File: src/rtl/mem_ctrl.sv
// rtl/mem_ctrl.sv - byte-serial arbiter between instruction fetch and load/store over a synchronous 8-bit RAM
// One transaction at a time; the data side wins ties, and a DONE cycle guards against duplicate accepts.
module mem_ctrl (
  input  logic        clk_in,
  input  logic        rst_in,
  input  logic        rdy_in,
  input  logic        need_mem,
  input  logic [31:0] mem_addr,
  output logic [31:0] mem_ins,
  output logic        mem_ins_ready,
  input  logic        lsb_valid,
  input  logic        lsb_wr,
  input  logic [31:0] lsb_addr,
  input  logic [1:0]  lsb_len,
  input  logic [31:0] lsb_wdata,
  output logic [31:0] lsb_rdata,
  output logic        lsb_ready,
  input  logic [7:0]  ram_din,
  output logic [7:0]  ram_dout,
  output logic [31:0] ram_a,
  output logic        ram_wr,
  input  logic        io_buffer_full
);

  localparam logic [2:0] S_IDLE  = 3'd0;
  localparam logic [2:0] S_FETCH = 3'd1;
  localparam logic [2:0] S_LOAD  = 3'd2;
  localparam logic [2:0] S_STORE = 3'd3;
  localparam logic [2:0] S_DONE  = 3'd4;

  logic [2:0]  r_state;
  logic [31:0] r_addr;
  logic [31:0] r_wdata;
  logic [2:0]  r_nbytes;
  logic [2:0]  r_cnt;
  logic [31:0] r_buf;
  logic [7:0]  r_held;
  logic        r_frz;
  logic [31:0] r_ins;
  logic        r_ins_rdy;
  logic [31:0] r_rdata;
  logic        r_lsb_rdy;
  logic [31:0] r_a;
  logic [7:0]  r_dout;
  logic        r_wr;

  logic [7:0]  w_din;
  logic [2:0]  w_acc_nbytes;
  logic        w_acc_io;
  logic        w_io_hold;
  logic [31:0] w_merged;
  logic [7:0]  w_wbyte;
  logic        w_busy_ready;

  // The byte returned during the first frozen cycle is the one still owed; later frozen cycles return the held address.
  assign w_din        = r_frz ? r_held : ram_din;
  assign w_acc_io     = (lsb_addr == 32'h0003_0000) || (lsb_addr == 32'h0003_0004);
  assign w_io_hold    = ((r_addr == 32'h0003_0000) || (r_addr == 32'h0003_0004)) && io_buffer_full;
  assign w_merged     = r_buf | ({24'd0, w_din} << {r_cnt - 3'd1, 3'b000});
  assign w_busy_ready = r_ins_rdy | r_lsb_rdy;

  always_comb begin
    w_acc_nbytes = 3'd4;
    case (lsb_len)
      2'd0:    w_acc_nbytes = 3'd1;
      2'd1:    w_acc_nbytes = 3'd2;
      default: w_acc_nbytes = 3'd4;
    endcase
  end

  always_comb begin
    w_wbyte = r_wdata[7:0];
    case (r_cnt[1:0])
      2'd1:    w_wbyte = r_wdata[15:8];
      2'd2:    w_wbyte = r_wdata[23:16];
      2'd3:    w_wbyte = r_wdata[31:24];
      default: w_wbyte = r_wdata[7:0];
    endcase
  end

  always_ff @(posedge clk_in or negedge rst_in) begin
    if (!rst_in) begin
      r_state   <= S_IDLE;
      r_addr    <= 32'd0;
      r_wdata   <= 32'd0;
      r_nbytes  <= 3'd0;
      r_cnt     <= 3'd0;
      r_buf     <= 32'd0;
      r_held    <= 8'd0;
      r_frz     <= 1'b0;
      r_ins     <= 32'd0;
      r_ins_rdy <= 1'b0;
      r_rdata   <= 32'd0;
      r_lsb_rdy <= 1'b0;
      r_a       <= 32'd0;
      r_dout    <= 8'd0;
      r_wr      <= 1'b0;
    end else if (!rdy_in) begin
      if (!r_frz) begin
        r_held <= ram_din;
      end
      r_frz <= 1'b1;
    end else begin
      r_frz <= 1'b0;
      case (r_state)
        S_IDLE: begin
          if (lsb_valid) begin
            r_addr   <= lsb_addr;
            r_wdata  <= lsb_wdata;
            r_nbytes <= w_acc_nbytes;
            r_buf    <= 32'd0;
            if (lsb_wr) begin
              r_state <= S_STORE;
              if (w_acc_io && io_buffer_full) begin
                r_cnt <= 3'd0;
                r_wr  <= 1'b0;
              end else begin
                r_a    <= lsb_addr;
                r_dout <= lsb_wdata[7:0];
                r_wr   <= 1'b1;
                r_cnt  <= 3'd1;
              end
            end else begin
              r_state <= S_LOAD;
              r_a     <= lsb_addr;
              r_cnt   <= 3'd0;
            end
          end else if (need_mem) begin
            r_state  <= S_FETCH;
            r_addr   <= mem_addr;
            r_nbytes <= 3'd4;
            r_buf    <= 32'd0;
            r_a      <= mem_addr;
            r_cnt    <= 3'd0;
          end
        end
        S_FETCH, S_LOAD: begin
          if (w_busy_ready) begin
            r_ins_rdy <= 1'b0;
            r_lsb_rdy <= 1'b0;
            r_state   <= S_DONE;
          end else begin
            // r_cnt is the index of the address on the bus; its data lands one edge later.
            if (r_cnt + 3'd1 < r_nbytes) begin
              r_a <= r_addr + {29'd0, r_cnt} + 32'd1;
            end
            if (r_cnt != 3'd0) begin
              r_buf <= w_merged;
            end
            if (r_cnt == r_nbytes) begin
              if (r_state == S_FETCH) begin
                r_ins     <= w_merged;
                r_ins_rdy <= 1'b1;
              end else begin
                r_rdata   <= w_merged;
                r_lsb_rdy <= 1'b1;
              end
            end
            r_cnt <= r_cnt + 3'd1;
          end
        end
        S_STORE: begin
          if (r_lsb_rdy) begin
            r_lsb_rdy <= 1'b0;
            r_state   <= S_DONE;
          end else if (r_cnt == r_nbytes) begin
            r_wr      <= 1'b0;
            r_lsb_rdy <= 1'b1;
          end else if (w_io_hold) begin
            r_wr <= 1'b0;
          end else begin
            r_a    <= r_addr + {29'd0, r_cnt};
            r_dout <= w_wbyte;
            r_wr   <= 1'b1;
            r_cnt  <= r_cnt + 3'd1;
          end
        end
        S_DONE:  r_state <= S_IDLE;
        default: r_state <= S_IDLE;
      endcase
    end
  end

  assign mem_ins       = r_ins;
  assign mem_ins_ready = r_ins_rdy & rdy_in;
  assign lsb_rdata     = r_rdata;
  assign lsb_ready     = r_lsb_rdy & rdy_in;
  assign ram_a         = r_a;
  assign ram_dout      = r_dout;
  assign ram_wr        = r_wr & rdy_in;

endmodule
File: config.mk
export PLATFORM = asap7
export DESIGN_NAME = mem_ctrl
export DESIGN_NICKNAME = d
export VERILOG_FILES = /design/src/rtl/mem_ctrl.sv
export SDC_FILE = /design/constraint.sdc
export NUM_CORES = 1
export LEC_CHECK = 0
export ABC_AREA = 0
export BUFFER_PORTS_ARGS = -buffer_cell BUFx2_ASAP7_75t_R
export CORE_AREA = 1 1 22.3 22.5
export CORNER = BC
export CTS_BUF_LIST = BUFx8_ASAP7_75t_R
export DETAILED_ROUTE_END_ITERATION = 8
export DIE_AREA = 0 0 23.3 23.5
export PLACE_DENSITY = 0.66
export SLEW_MARGIN = 20
export SYNTH_ARGS = -nofsm -noshare
export SYNTH_HDL_FRONTEND = slang
export SYNTH_SLANG_ARGS = --single-unit
File: constraint.sdc
# times in ps, capacitances in fF
create_clock -name clk_in -period 1070 [get_ports clk_in]
set_input_delay 160.5 -clock clk_in [delete_from_list [all_inputs] [get_ports clk_in]]
set_output_delay 160.5 -clock clk_in [all_outputs]
set_load 1 [all_outputs]
==> reports/results.ini, run 1 <==
[clock_tree]
tritoncts=done
insertion_delay_of_the_later_clocked_pin_in_the_worst_skew_pair_ps=65
clockBufferDepth=3
ctsHoldBuffers=0
cts_setup_buffers=0
cts-htree-levels=1
path_clk_slew_ps=12
cts_num_sinks=221
post_cts.resized_instances=0
cts_made_buffers=27
clockRootBuffer=BUFx8_ASAP7_75t_R

[detailed_routing]
routed_wl_mm=4.93
remaining_drc_errors=0
postRouteAntennaNets=0
first_iter_violations=448
route.detailed.vias_per_inst=7.66
wire_per_inst_um=2.45
number_of_optimization_iterations_in_the_first_detailed_route_pass=4
detailroute.via_count=15400

[logic_synthesis]
netlist_top_cells_area=DFFASRHQNx1_ASAP7_75t_R 42%, OA21x2_ASAP7_75t_R 7.3%, AO21x1_ASAP7_75t_R 5.0%
netlist_area_sq_um=201
synth-seq-cells=221
synth_area_per_cell_sq_um=0.137
yosys.area.top_type=DFFASRHQNx1_ASAP7_75t_R
synth_sequential_area_ratio_pct=41.6
dominantRegCellSynth=DFFASRHQNx1_ASAP7_75t_R
most_used_standard_cell_by_instance_count_after_synthesis=DFFASRHQNx1_ASAP7_75t_R
synth_top_cells_by_count=221 x DFFASRHQNx1_ASAP7_75t_R, 163 x INVx1_ASAP7_75t_R, 144 x OA21x2_ASAP7_75t_R
synthesis.instances=1473
yosys.area.top_type_share_pct=41.6
ys_types=43
yosysWarnings=1
synth-async-reset-ratio_pct=100

[power]
power_leakage_nw=123
max-vdd-ir-drop_uv=2460
pwr_density_cell_nw_per_um2=8150

[floorplan]
die-area_sq_um=548
start_util_pct=44.5
die_height_um=23.5
rows=79
die_w_um=23.3
io_pins=220
core_region_sq_um=453

[critical_path]
worstSetupPathType=flop to flop
worstPathRequired_ps=1119
setup.worst_path.start_class=flop
arrival_ps=563
element_type_at_the_critical_path_end=flop
critical_path_peak_fanout=34

[layout]
fin_nets=1951
design_area_sq_um=230
seqCellArea_sq_um=83.8
area.growth.synth_to_final_pct=14.4
drive_above_1_share_pct=36.1
num_antenna_cells=0
multiInputGateArea_sq_um=102
fill_cell_instance_count_of_the_final_layout=2451

[sta]
final_number_of_setup_violating_endpoints=0
final_hold_viols=0
skew_ps=4.18
finalWorstPathRequiredPeriod_ps=514
totalNegativeSetupSlack_ps=0
final_max_slew_viol_count=0
worst_pin_slew_ps=235
final_critical_path_share_of_the_clock_period_pct=48.0
worst_slew_margin_relative_to_its_limit_pct=26.5
rsz0062_at_grt=false
fmaxAchievable_mhz=1950

[job]
cap_violations=0

[global_routing]
number_of_global_route_vias_before_repair=13700
pin_count_of_the_biggest_net_entering_global_routing=101
grt_use_total_pct=10.6
global_route_overflow=0
global_route_wire_length_before_repair_mm=7.53

[placement]
placement.cell_area_sq_um=224
port_buffers=219
dp.final_hpwl_mm=3.58
gp_congestion=0.582

[hold_path]
min-delay-path-class=flop to flop

[status]
outcome=complete, no violations

per-layer routing:
| layer | vias up | wire, um | GRT usage, % | share of wire, % |
|---|---|---|---|---|
| M1 | 5574 | - | - | - |
| M2 | 8638 | 1920 | 26.4 | 39 |
| M3 | 1031 | 2300 | 20.4 | 47 |
| M7 | - | 11 | 0.193 | 0.22 |
| M6 | 2 | 0 | 0 | 0 |
| M5 | 2 | 176 | 2.54 | 3.6 |
| M4 | 168 | 520 | 2.61 | 11 |
cells by family after synthesis:
logic type | Yosys count | share of synthesized area (%)
DFF | 221 | 41.6
xor gates and xnor gates | 45 | 3.61
and+or+nand+nor | 480 | 22.2
other | 1 | 0.0217
adders and majority gates | 4 | 0.297
buffers and inverters | 274 | 7.76
AOI/OAI and AO/OA | 448 | 24.5
sequential cells by signal, summed over array words and instances, names as in the netlist, 8 cells and up:
name	flops
lsb_rdata	32
r_buf	32
ram_a	32
r_held	8
mem_ins	32
r_wdata	32
ram_dout	8
r_addr	32
metrics by stage:
step	setup slack [ps]	total power, mW	instances	hold WS, ps	utilization [%]
after detailed placement	534	1.62	1966	39.3	49.4
after global placement	527	1.61	1966	39.3	49.4
after floorplan	677	1.46	1693	38.0	-
final	556	1.88	2013	39.3	50.9
after global routing	539	1.94	2013	40.6	50.9
after CTS	566	1.88	2013	39.5	50.9
final timing paths:
kind / depth (start not counted) / to / startpoint / slack, ps
min in group asynchronous: 1 / ram_a[15] / rst_in / 104
max reg2reg: 6 / lsb_rdata[2] / r_cnt[0] / 556
min reg2reg: 1 / mem_ins[1] / mem_ins[1] / 39
max: 6 / lsb_rdata[2] / r_cnt[0] / 556
min: 1 / mem_ins[1] / mem_ins[1] / 39
max in group asynchronous: 3 / mem_ins[8] / rst_in / 759
where the power goes:
part           switching, mW  internal [mW]
clock network          0.115          0.146
logic                  0.486          0.503
registers              0.141          0.485
total                  0.742           1.13
placed cells by master, fill, tap and decap left out, drive strengths merged:
cell       count
AO32           7
DFFASRHQN    221
OA222          1
AO221         12
AO222          9
NOR3           6
AND3          29
AOI21         42
AO22           6
BUF          260
AND4          28
AND2          87
NOR2          71
AOI221         1
AO21         115
XOR2          15
OAI21         29
OA211         66
OA31           3
OR5           11
AOI211         1
NAND2         92
OR2           36
MAJ            3
AOI22          4
AND5          11
OA21         144
AO31           5
AO211          3
OR4           38
TIEHI        221
NAND3          5
FA             1
INV          176
OR3           66
XNOR2         30
critical path: stages (launching register included):
cell and delay (ps):
DFFASRHQNx1_ASAP7_75t_R 119, XNOR2x2_ASAP7_75t_R 42, AND3x1_ASAP7_75t_R 51, NAND2x1_ASAP7_75t_R 125, INVx1_ASAP7_75t_R 72, OA211x2_ASAP7_75t_R 57
AOI21x1_ASAP7_75t_R 10
area by class of cell:
cell class,instances,share of cell area [%]
clock buffers,34,2.58
clock inverters,13,0.304
inverters,163,3.10
multi-input cells,977,44.2
flip-flops and latches,221,36.4
well taps,158,2.00
tie cells,221,4.20
repair buffers,226,7.24
No activity file was read; power rests on OpenSTA's default activity.
==> inputs of run 2 (changes only) <==
Clock period 1070 ps to 490 ps, I/O delays scaled along.
==> reports/results.ini, run 2 (synthesis gave the netlist of run 1 again) <==
[status]
outcome=complete, no violations

[clock_tree]
clockRootBuffer=BUFx8_ASAP7_75t_R
path_clk_slew_ps=12  ; about the same
cts-htree-levels=1  ; unchanged
clockBufferDepth=3  ; unchanged
cts_setup_buffers=0  ; unchanged
cts_num_sinks=221  ; unchanged
ctsHoldBuffers=0  ; unchanged
insertion_delay_of_the_later_clocked_pin_in_the_worst_skew_pair_ps=66  ; about the same
tritoncts=done
cts_made_buffers=27  ; unchanged
post_cts.resized_instances=0  ; unchanged

[floorplan]
rows=79  ; unchanged
io_pins=220  ; unchanged
core_region_sq_um=453  ; unchanged
die-area_sq_um=548  ; unchanged
die_w_um=23.3  ; unchanged
start_util_pct=44.5  ; unchanged
die_height_um=23.5  ; unchanged

[critical_path]
cpLargestDelayFamily=simple AND/OR/NAND/NOR gates
cp.buffers_inverters=3  ; +2
arrival_ps=454  ; -109 ps
timing.critical_path.cells=BUFx3 > INVx1 > AO21x1 > AO211x2 > AO22x1 > OR5x2 > BUFx3 > NAND2x1 > AND5x1 > OR3x1
setup.worst_path.start_class=flop
element_type_at_the_critical_path_end=flop
worstPathRequired_ps=541  ; -578 ps
critical_path.max_stage_delay_ps=68  ; -57 ps
cpMaxStageDelayCell=OR5x2_ASAP7_75t_R
worstSetupPathType=flop to flop
timing.critical_path.mode_cell=BUFx3_ASAP7_75t_R
critical_path_peak_fanout=29  ; -15%

[power]
pwr_density_cell_nw_per_um2=17700  ; +120%
max-vdd-ir-drop_uv=6360  ; +160%
report.power.total_mw=4.11  ; +120%
power_leakage_nw=124  ; +1.0%

[sta]
final_hold_viols=0  ; unchanged
totalNegativeSetupSlack_ps=0  ; unchanged
rsz0062_at_grt=false
final_number_of_setup_violating_endpoints=0  ; unchanged
fmaxAchievable_mhz=2480  ; +27%
worst_slew_margin_relative_to_its_limit_pct=29.4  ; +3.0 points
finalWorstPathRequiredPeriod_ps=403  ; -111 ps
skew_ps=5.45  ; +1.27 ps
final_critical_path_share_of_the_clock_period_pct=82.3  ; +34 points
worst_pin_slew_ps=226  ; -9.53 ps
final_max_slew_viol_count=0  ; unchanged

[layout]
post-route-util_pct=51.1  ; +0.25 points
area.growth.synth_to_final_pct=15.0
num_antenna_cells=0  ; unchanged
drive_above_1_share_pct=36.6  ; +0.52 points
design_area_sq_um=231  ; +0.50%
final_cell_mix=221 x DFFASRHQNx1_ASAP7_75t_R, 221 x TIEHIx1_ASAP7_75t_R, 218 x BUFx2_ASAP7_75t_R
fill_cell_instance_count_of_the_final_layout=2478  ; +1.1%
seqCellArea_sq_um=83.8  ; unchanged
multiInputGateArea_sq_um=102  ; unchanged
fin_nets=1962  ; +0.56%

[global_routing]
global_route_wire_length_before_repair_mm=7.63  ; +1.3%
pin_count_of_the_biggest_net_entering_global_routing=73  ; -28%
global_route_overflow=0  ; unchanged
grt_use_total_pct=10.7  ; +0.14 points
number_of_global_route_vias_before_repair=13900  ; +1.3%

[detailed_routing]
number_of_optimization_iterations_in_the_first_detailed_route_pass=4  ; unchanged
routed_wl_mm=4.96  ; +0.63%
postRouteAntennaNets=0  ; unchanged
remaining_drc_errors=0  ; unchanged
detailroute.via_count=15400  ; +0.058%
first_iter_violations=373  ; -17%
wire_per_inst_um=2.45  ; about the same
route.detailed.vias_per_inst=7.62  ; -0.53%

[placement]
dp.final_hpwl_mm=3.66  ; +2.3%
port_buffers=219  ; unchanged
gp_congestion=0.604  ; +3.8%
placement.cell_area_sq_um=225  ; +0.53%

[job]
cap_violations=0  ; unchanged

[hold_path]
min-delay-path-class=input port to flop

==> run 2: final timing paths <==
check                                    end           from  depth (start not counted)  slack, ps
worst max-delay path               ram_a[23]       r_cnt[0]                         10         87
worst min-delay path             r_wdata[16]  lsb_wdata[16]                          2         20
worst max register to register     ram_a[23]       r_cnt[0]                         10         87
worst min register to register  lsb_rdata[5]   lsb_rdata[5]                          1         40
max in group asynchronous          r_buf[29]         rst_in                          2        340
min in group asynchronous          ram_a[10]         rst_in                          1         22
==> run 2: final cells by class <==
| cell class | count | share of cell area (%) |
|---|---|---|
| Tie cell | 221 | 4.18 |
| Clock inverter | 15 | 0.359 |
| Sequential cell | 221 | 36.2 |
| Timing Repair Buffer | 237 | 7.72 |
| Tap cell | 158 | 1.99 |
| Inverter | 163 | 3.08 |
| Multi-Input combinational cell | 977 | 44.0 |
| Clock buffer | 33 | 2.49 |
==> run 2: stage by stage <==
| step | instances | hold slack (ps) | setup WS [ps] |
|---|---|---|---|
| 3_3_place_gp | 1977 | 39.2 | 104 |
| 2_1_floorplan | 1693 | 38.0 | 99.3 |
| 5_1_grt | 2025 | 16.9 | 78.0 |
| 6_report | 2025 | 20.4 | 86.9 |
| 4_1_cts | 2025 | 17.0 | 95.8 |
| 3_5_place_dp | 1977 | 39.6 | 101 |
==> run 2: report_power, final <==
| part | internal [mW] | leakage [nW] | switching (mW) |
|---|---|---|---|
| Combinational | 1.10 | 93.2 | 1.09 |
| Clock | 0.312 | 5.46 | 0.254 |
| Sequential | 1.06 | 25.6 | 0.289 |
==> run 2: routing by layer <==
| metal | up-vias | GRT usage, % | wire (um) |
|---|---|---|---|
| M3 | 994 | 21.6 | 2400 |
| M5 | 0 | 2.30 | 170 |
| M6 | 0 | 0 | 0 |
| M4 | 152 | 2.43 | 495 |
| M7 | - | 0 | 0 |
| M1 | 5595 | - | - |
| M2 | 8683 | 26.3 | 1890 |
==> inputs of run 3 (changes only) <==
Settings changed: ABC_AREA 0 to 1, CORE_AREA 1 1 22.3 22.5 to 1 1 22.7 22.9, DIE_AREA 0 0 23.3 23.5 to 0 0 23.7 23.9.
Clock period 490 ps to 420 ps, I/O delays scaled along.
==> reports/results.ini, run 3 <==
[detailed_routing]
remaining_drc_errors=0  ; unchanged
detailroute.via_count=15300  ; -0.93%
route.detailed.vias_per_inst=6.98  ; -8.4%
wire_per_inst_um=2.23  ; -9.1%
first_iter_violations=332  ; -11%
routed_wl_mm=4.88  ; -1.7%
number_of_optimization_iterations_in_the_first_detailed_route_pass=4  ; unchanged
postRouteAntennaNets=0  ; unchanged

[global_routing]
pin_count_of_the_biggest_net_entering_global_routing=68  ; -6.8%
number_of_global_route_vias_before_repair=13700  ; -1.6%
global_route_overflow=0  ; unchanged
grt_use_total_pct=10.2  ; -0.50 points
global_route_wire_length_before_repair_mm=7.48  ; -2.0%

[logic_synthesis]
synthesis.instances=1612  ; +9.4%
netlist_area_sq_um=208  ; +3.6%
synth-async-reset-ratio_pct=100  ; unchanged
yosys.area.top_type_share_pct=40.2  ; -1.4 points
synth_area_per_cell_sq_um=0.129  ; -5.3%
ys_types=43  ; unchanged
netlist_top_cells_area=DFFASRHQNx1_ASAP7_75t_R 40%, AO21x1_ASAP7_75t_R 11%, NOR2x1_ASAP7_75t_R 9.7%
yosysWarnings=1  ; unchanged
yosys.area.top_type=DFFASRHQNx1_ASAP7_75t_R
dominantRegCellSynth=DFFASRHQNx1_ASAP7_75t_R
synth_sequential_area_ratio_pct=40.2  ; -1.4 points
most_used_standard_cell_by_instance_count_after_synthesis=AO21x1_ASAP7_75t_R
synth-seq-cells=221  ; unchanged
synth_top_cells_by_count=266 x AO21x1_ASAP7_75t_R, 245 x INVx1_ASAP7_75t_R, 231 x NOR2x1_ASAP7_75t_R

[clock_tree]
cts_made_buffers=26  ; -3.7%
ctsHoldBuffers=0  ; unchanged
post_cts.resized_instances=0  ; unchanged
cts_setup_buffers=0  ; unchanged
clockBufferDepth=3  ; unchanged
insertion_delay_of_the_later_clocked_pin_in_the_worst_skew_pair_ps=65  ; about the same
cts_num_sinks=221  ; unchanged
path_clk_slew_ps=12  ; about the same
clockRootBuffer=BUFx8_ASAP7_75t_R
tritoncts=done
cts-htree-levels=1  ; unchanged

[layout]
drive_above_1_share_pct=23.1  ; -14 points
fin_nets=2126  ; +8.4%
final_cell_mix=266 x AO21x1_ASAP7_75t_R, 250 x INVx1_ASAP7_75t_R, 229 x NOR2x1_ASAP7_75t_R
mostFrequentLayoutCell=AO21x1_ASAP7_75t_R
area.growth.synth_to_final_pct=15.6
num_antenna_cells=0  ; unchanged

[floorplan]
core_region_sq_um=468  ; +3.3%
die_height_um=23.9  ; +1.7%
start_util_pct=44.6  ; +0.11 points
die_w_um=23.7  ; +1.7%
rows=80  ; +1.3%
io_pins=220  ; unchanged
die-area_sq_um=566  ; +3.4%

[sta]
fin_ws_ps=73.6  ; -13.4 ps
finalWorstPathRequiredPeriod_ps=346  ; -56.6 ps
rsz0062_at_grt=false
fmaxAchievable_mhz=2890  ; +16%
final_hold_viols=0  ; unchanged
final_critical_path_share_of_the_clock_period_pct=82.5  ; +0.22 points
final_number_of_setup_violating_endpoints=0  ; unchanged
final_max_slew_viol_count=0  ; unchanged
totalNegativeSetupSlack_ps=0  ; unchanged
skew_ps=4.97  ; -0.480 ps
worst_pin_slew_ps=164  ; -61.5 ps
worst_slew_margin_relative_to_its_limit_pct=48.7  ; +19 points

[placement]
dp_worst_setup_slack_ps=81.9  ; -18.7 ps
dp.final_hpwl_mm=3.80  ; +3.6%
gp_congestion=0.583  ; -3.5%
port_buffers=219  ; unchanged

[power]
power_leakage_nw=121  ; -2.5%
max-vdd-ir-drop_uv=6990  ; +9.9%
pwr_density_cell_nw_per_um2=17400  ; -2.1%

[critical_path]
element_type_at_the_critical_path_end=flop
r2r_cells=13  ; +3
arrival_ps=394  ; -59 ps
critical_path_peak_fanout=9  ; -69%
setup.worst_path.start_class=flop
worstSetupPathType=flop to flop
worstPathRequired_ps=468  ; -73 ps

[job]
cap_violations=0  ; unchanged

[hold_path]
min-delay-path-class=input port to async pin

[status]
outcome=complete, no violations

-- run 3: path summary, 6_finish.rpt --
kind	from	endpoint	slack [ps]
max in group asynchronous	rst_in	mem_ins[3]	319
hold / removal	rst_in	mem_ins[27]	5
setup reg to reg	r_cnt[2]	ram_a[29]	74
setup / recovery	r_cnt[2]	ram_a[29]	74
hold reg to reg	ram_a[7]	ram_a[7]	39
min in group clk_in	lsb_wdata[22]	r_wdata[22]	10
-- run 3: per-stage QoR --
stage,cells,util (%),instance area [sq um],hold slack (ps),power [mW]
4_1_cts,2190,51.5,241,3.50,4.20
6_report,2190,51.5,241,4.58,4.19
2_1_floorplan,1832,-,218,36.9,3.18
3_5_place_dp,2144,50.1,234,38.4,3.53
3_3_place_gp,2144,50.1,234,38.1,3.52
5_1_grt,2190,51.5,241,3.47,4.35
-- run 3: per-layer routing --
metal	up-vias	global-route usage (%)	wire length, um
M1	5779	-	-
M2	8443	26.8	2010
M3	931	18.5	2120
M4	126	3.24	601
M5	2	1.96	147
M6	0	0	0
M7	-	0	0
-- run 3: layout make-up --
class | instances | area, sq um
clock buffers | 34 | 5.95
clock inverters | 12 | 0.744
fillers | 2573 | 227
inverters | 253 | 11.2
multi-input cells | 1049 | 107
flip-flops and latches | 221 | 83.8
well taps | 160 | 4.67
tie cells | 221 | 9.67
repair buffers | 240 | 18.2
-- run 3: cells by family (layout without fill, tap and decap cells) --
family,after synthesis,after routing,synth area share (%)
and+or+nand+nor,580,580,27.4
AOI/OAI and AO/OA,429,429,20.6
buffers and inverters,341,539,8.71
DFF,221,221,40.2
xor gates and xnor gates,38,38,2.94
adders and majority gates,2,2,0.161
other,1,221,0.0210
-- run 3: power breakdown --
group | internal (mW) | switching (mW) | total, mW
combinational | 0.929 | 1.23 | 2.16
clock | 0.374 | 0.296 | 0.670
sequential | 1.09 | 0.277 | 1.36
-- run 3: critical path, cell delays in order, from the launching register on --
cell and delay, ps:
DFFASRHQNx1_ASAP7_75t_R 72, NOR2x2_ASAP7_75t_R 22, INVx3_ASAP7_75t_R 12, OAI21x1_ASAP7_75t_R 30
BUFx3_ASAP7_75t_R 34, NAND3x2_ASAP7_75t_R 20, XOR2x2_ASAP7_75t_R 30, AND2x2_ASAP7_75t_R 19
NAND2x1_ASAP7_75t_R 15, NOR2x2_ASAP7_75t_R 11, NAND2x2_ASAP7_75t_R 14, OA21x2_ASAP7_75t_R 21
OAI21x1_ASAP7_75t_R 8, AOI21x1_ASAP7_75t_R 11
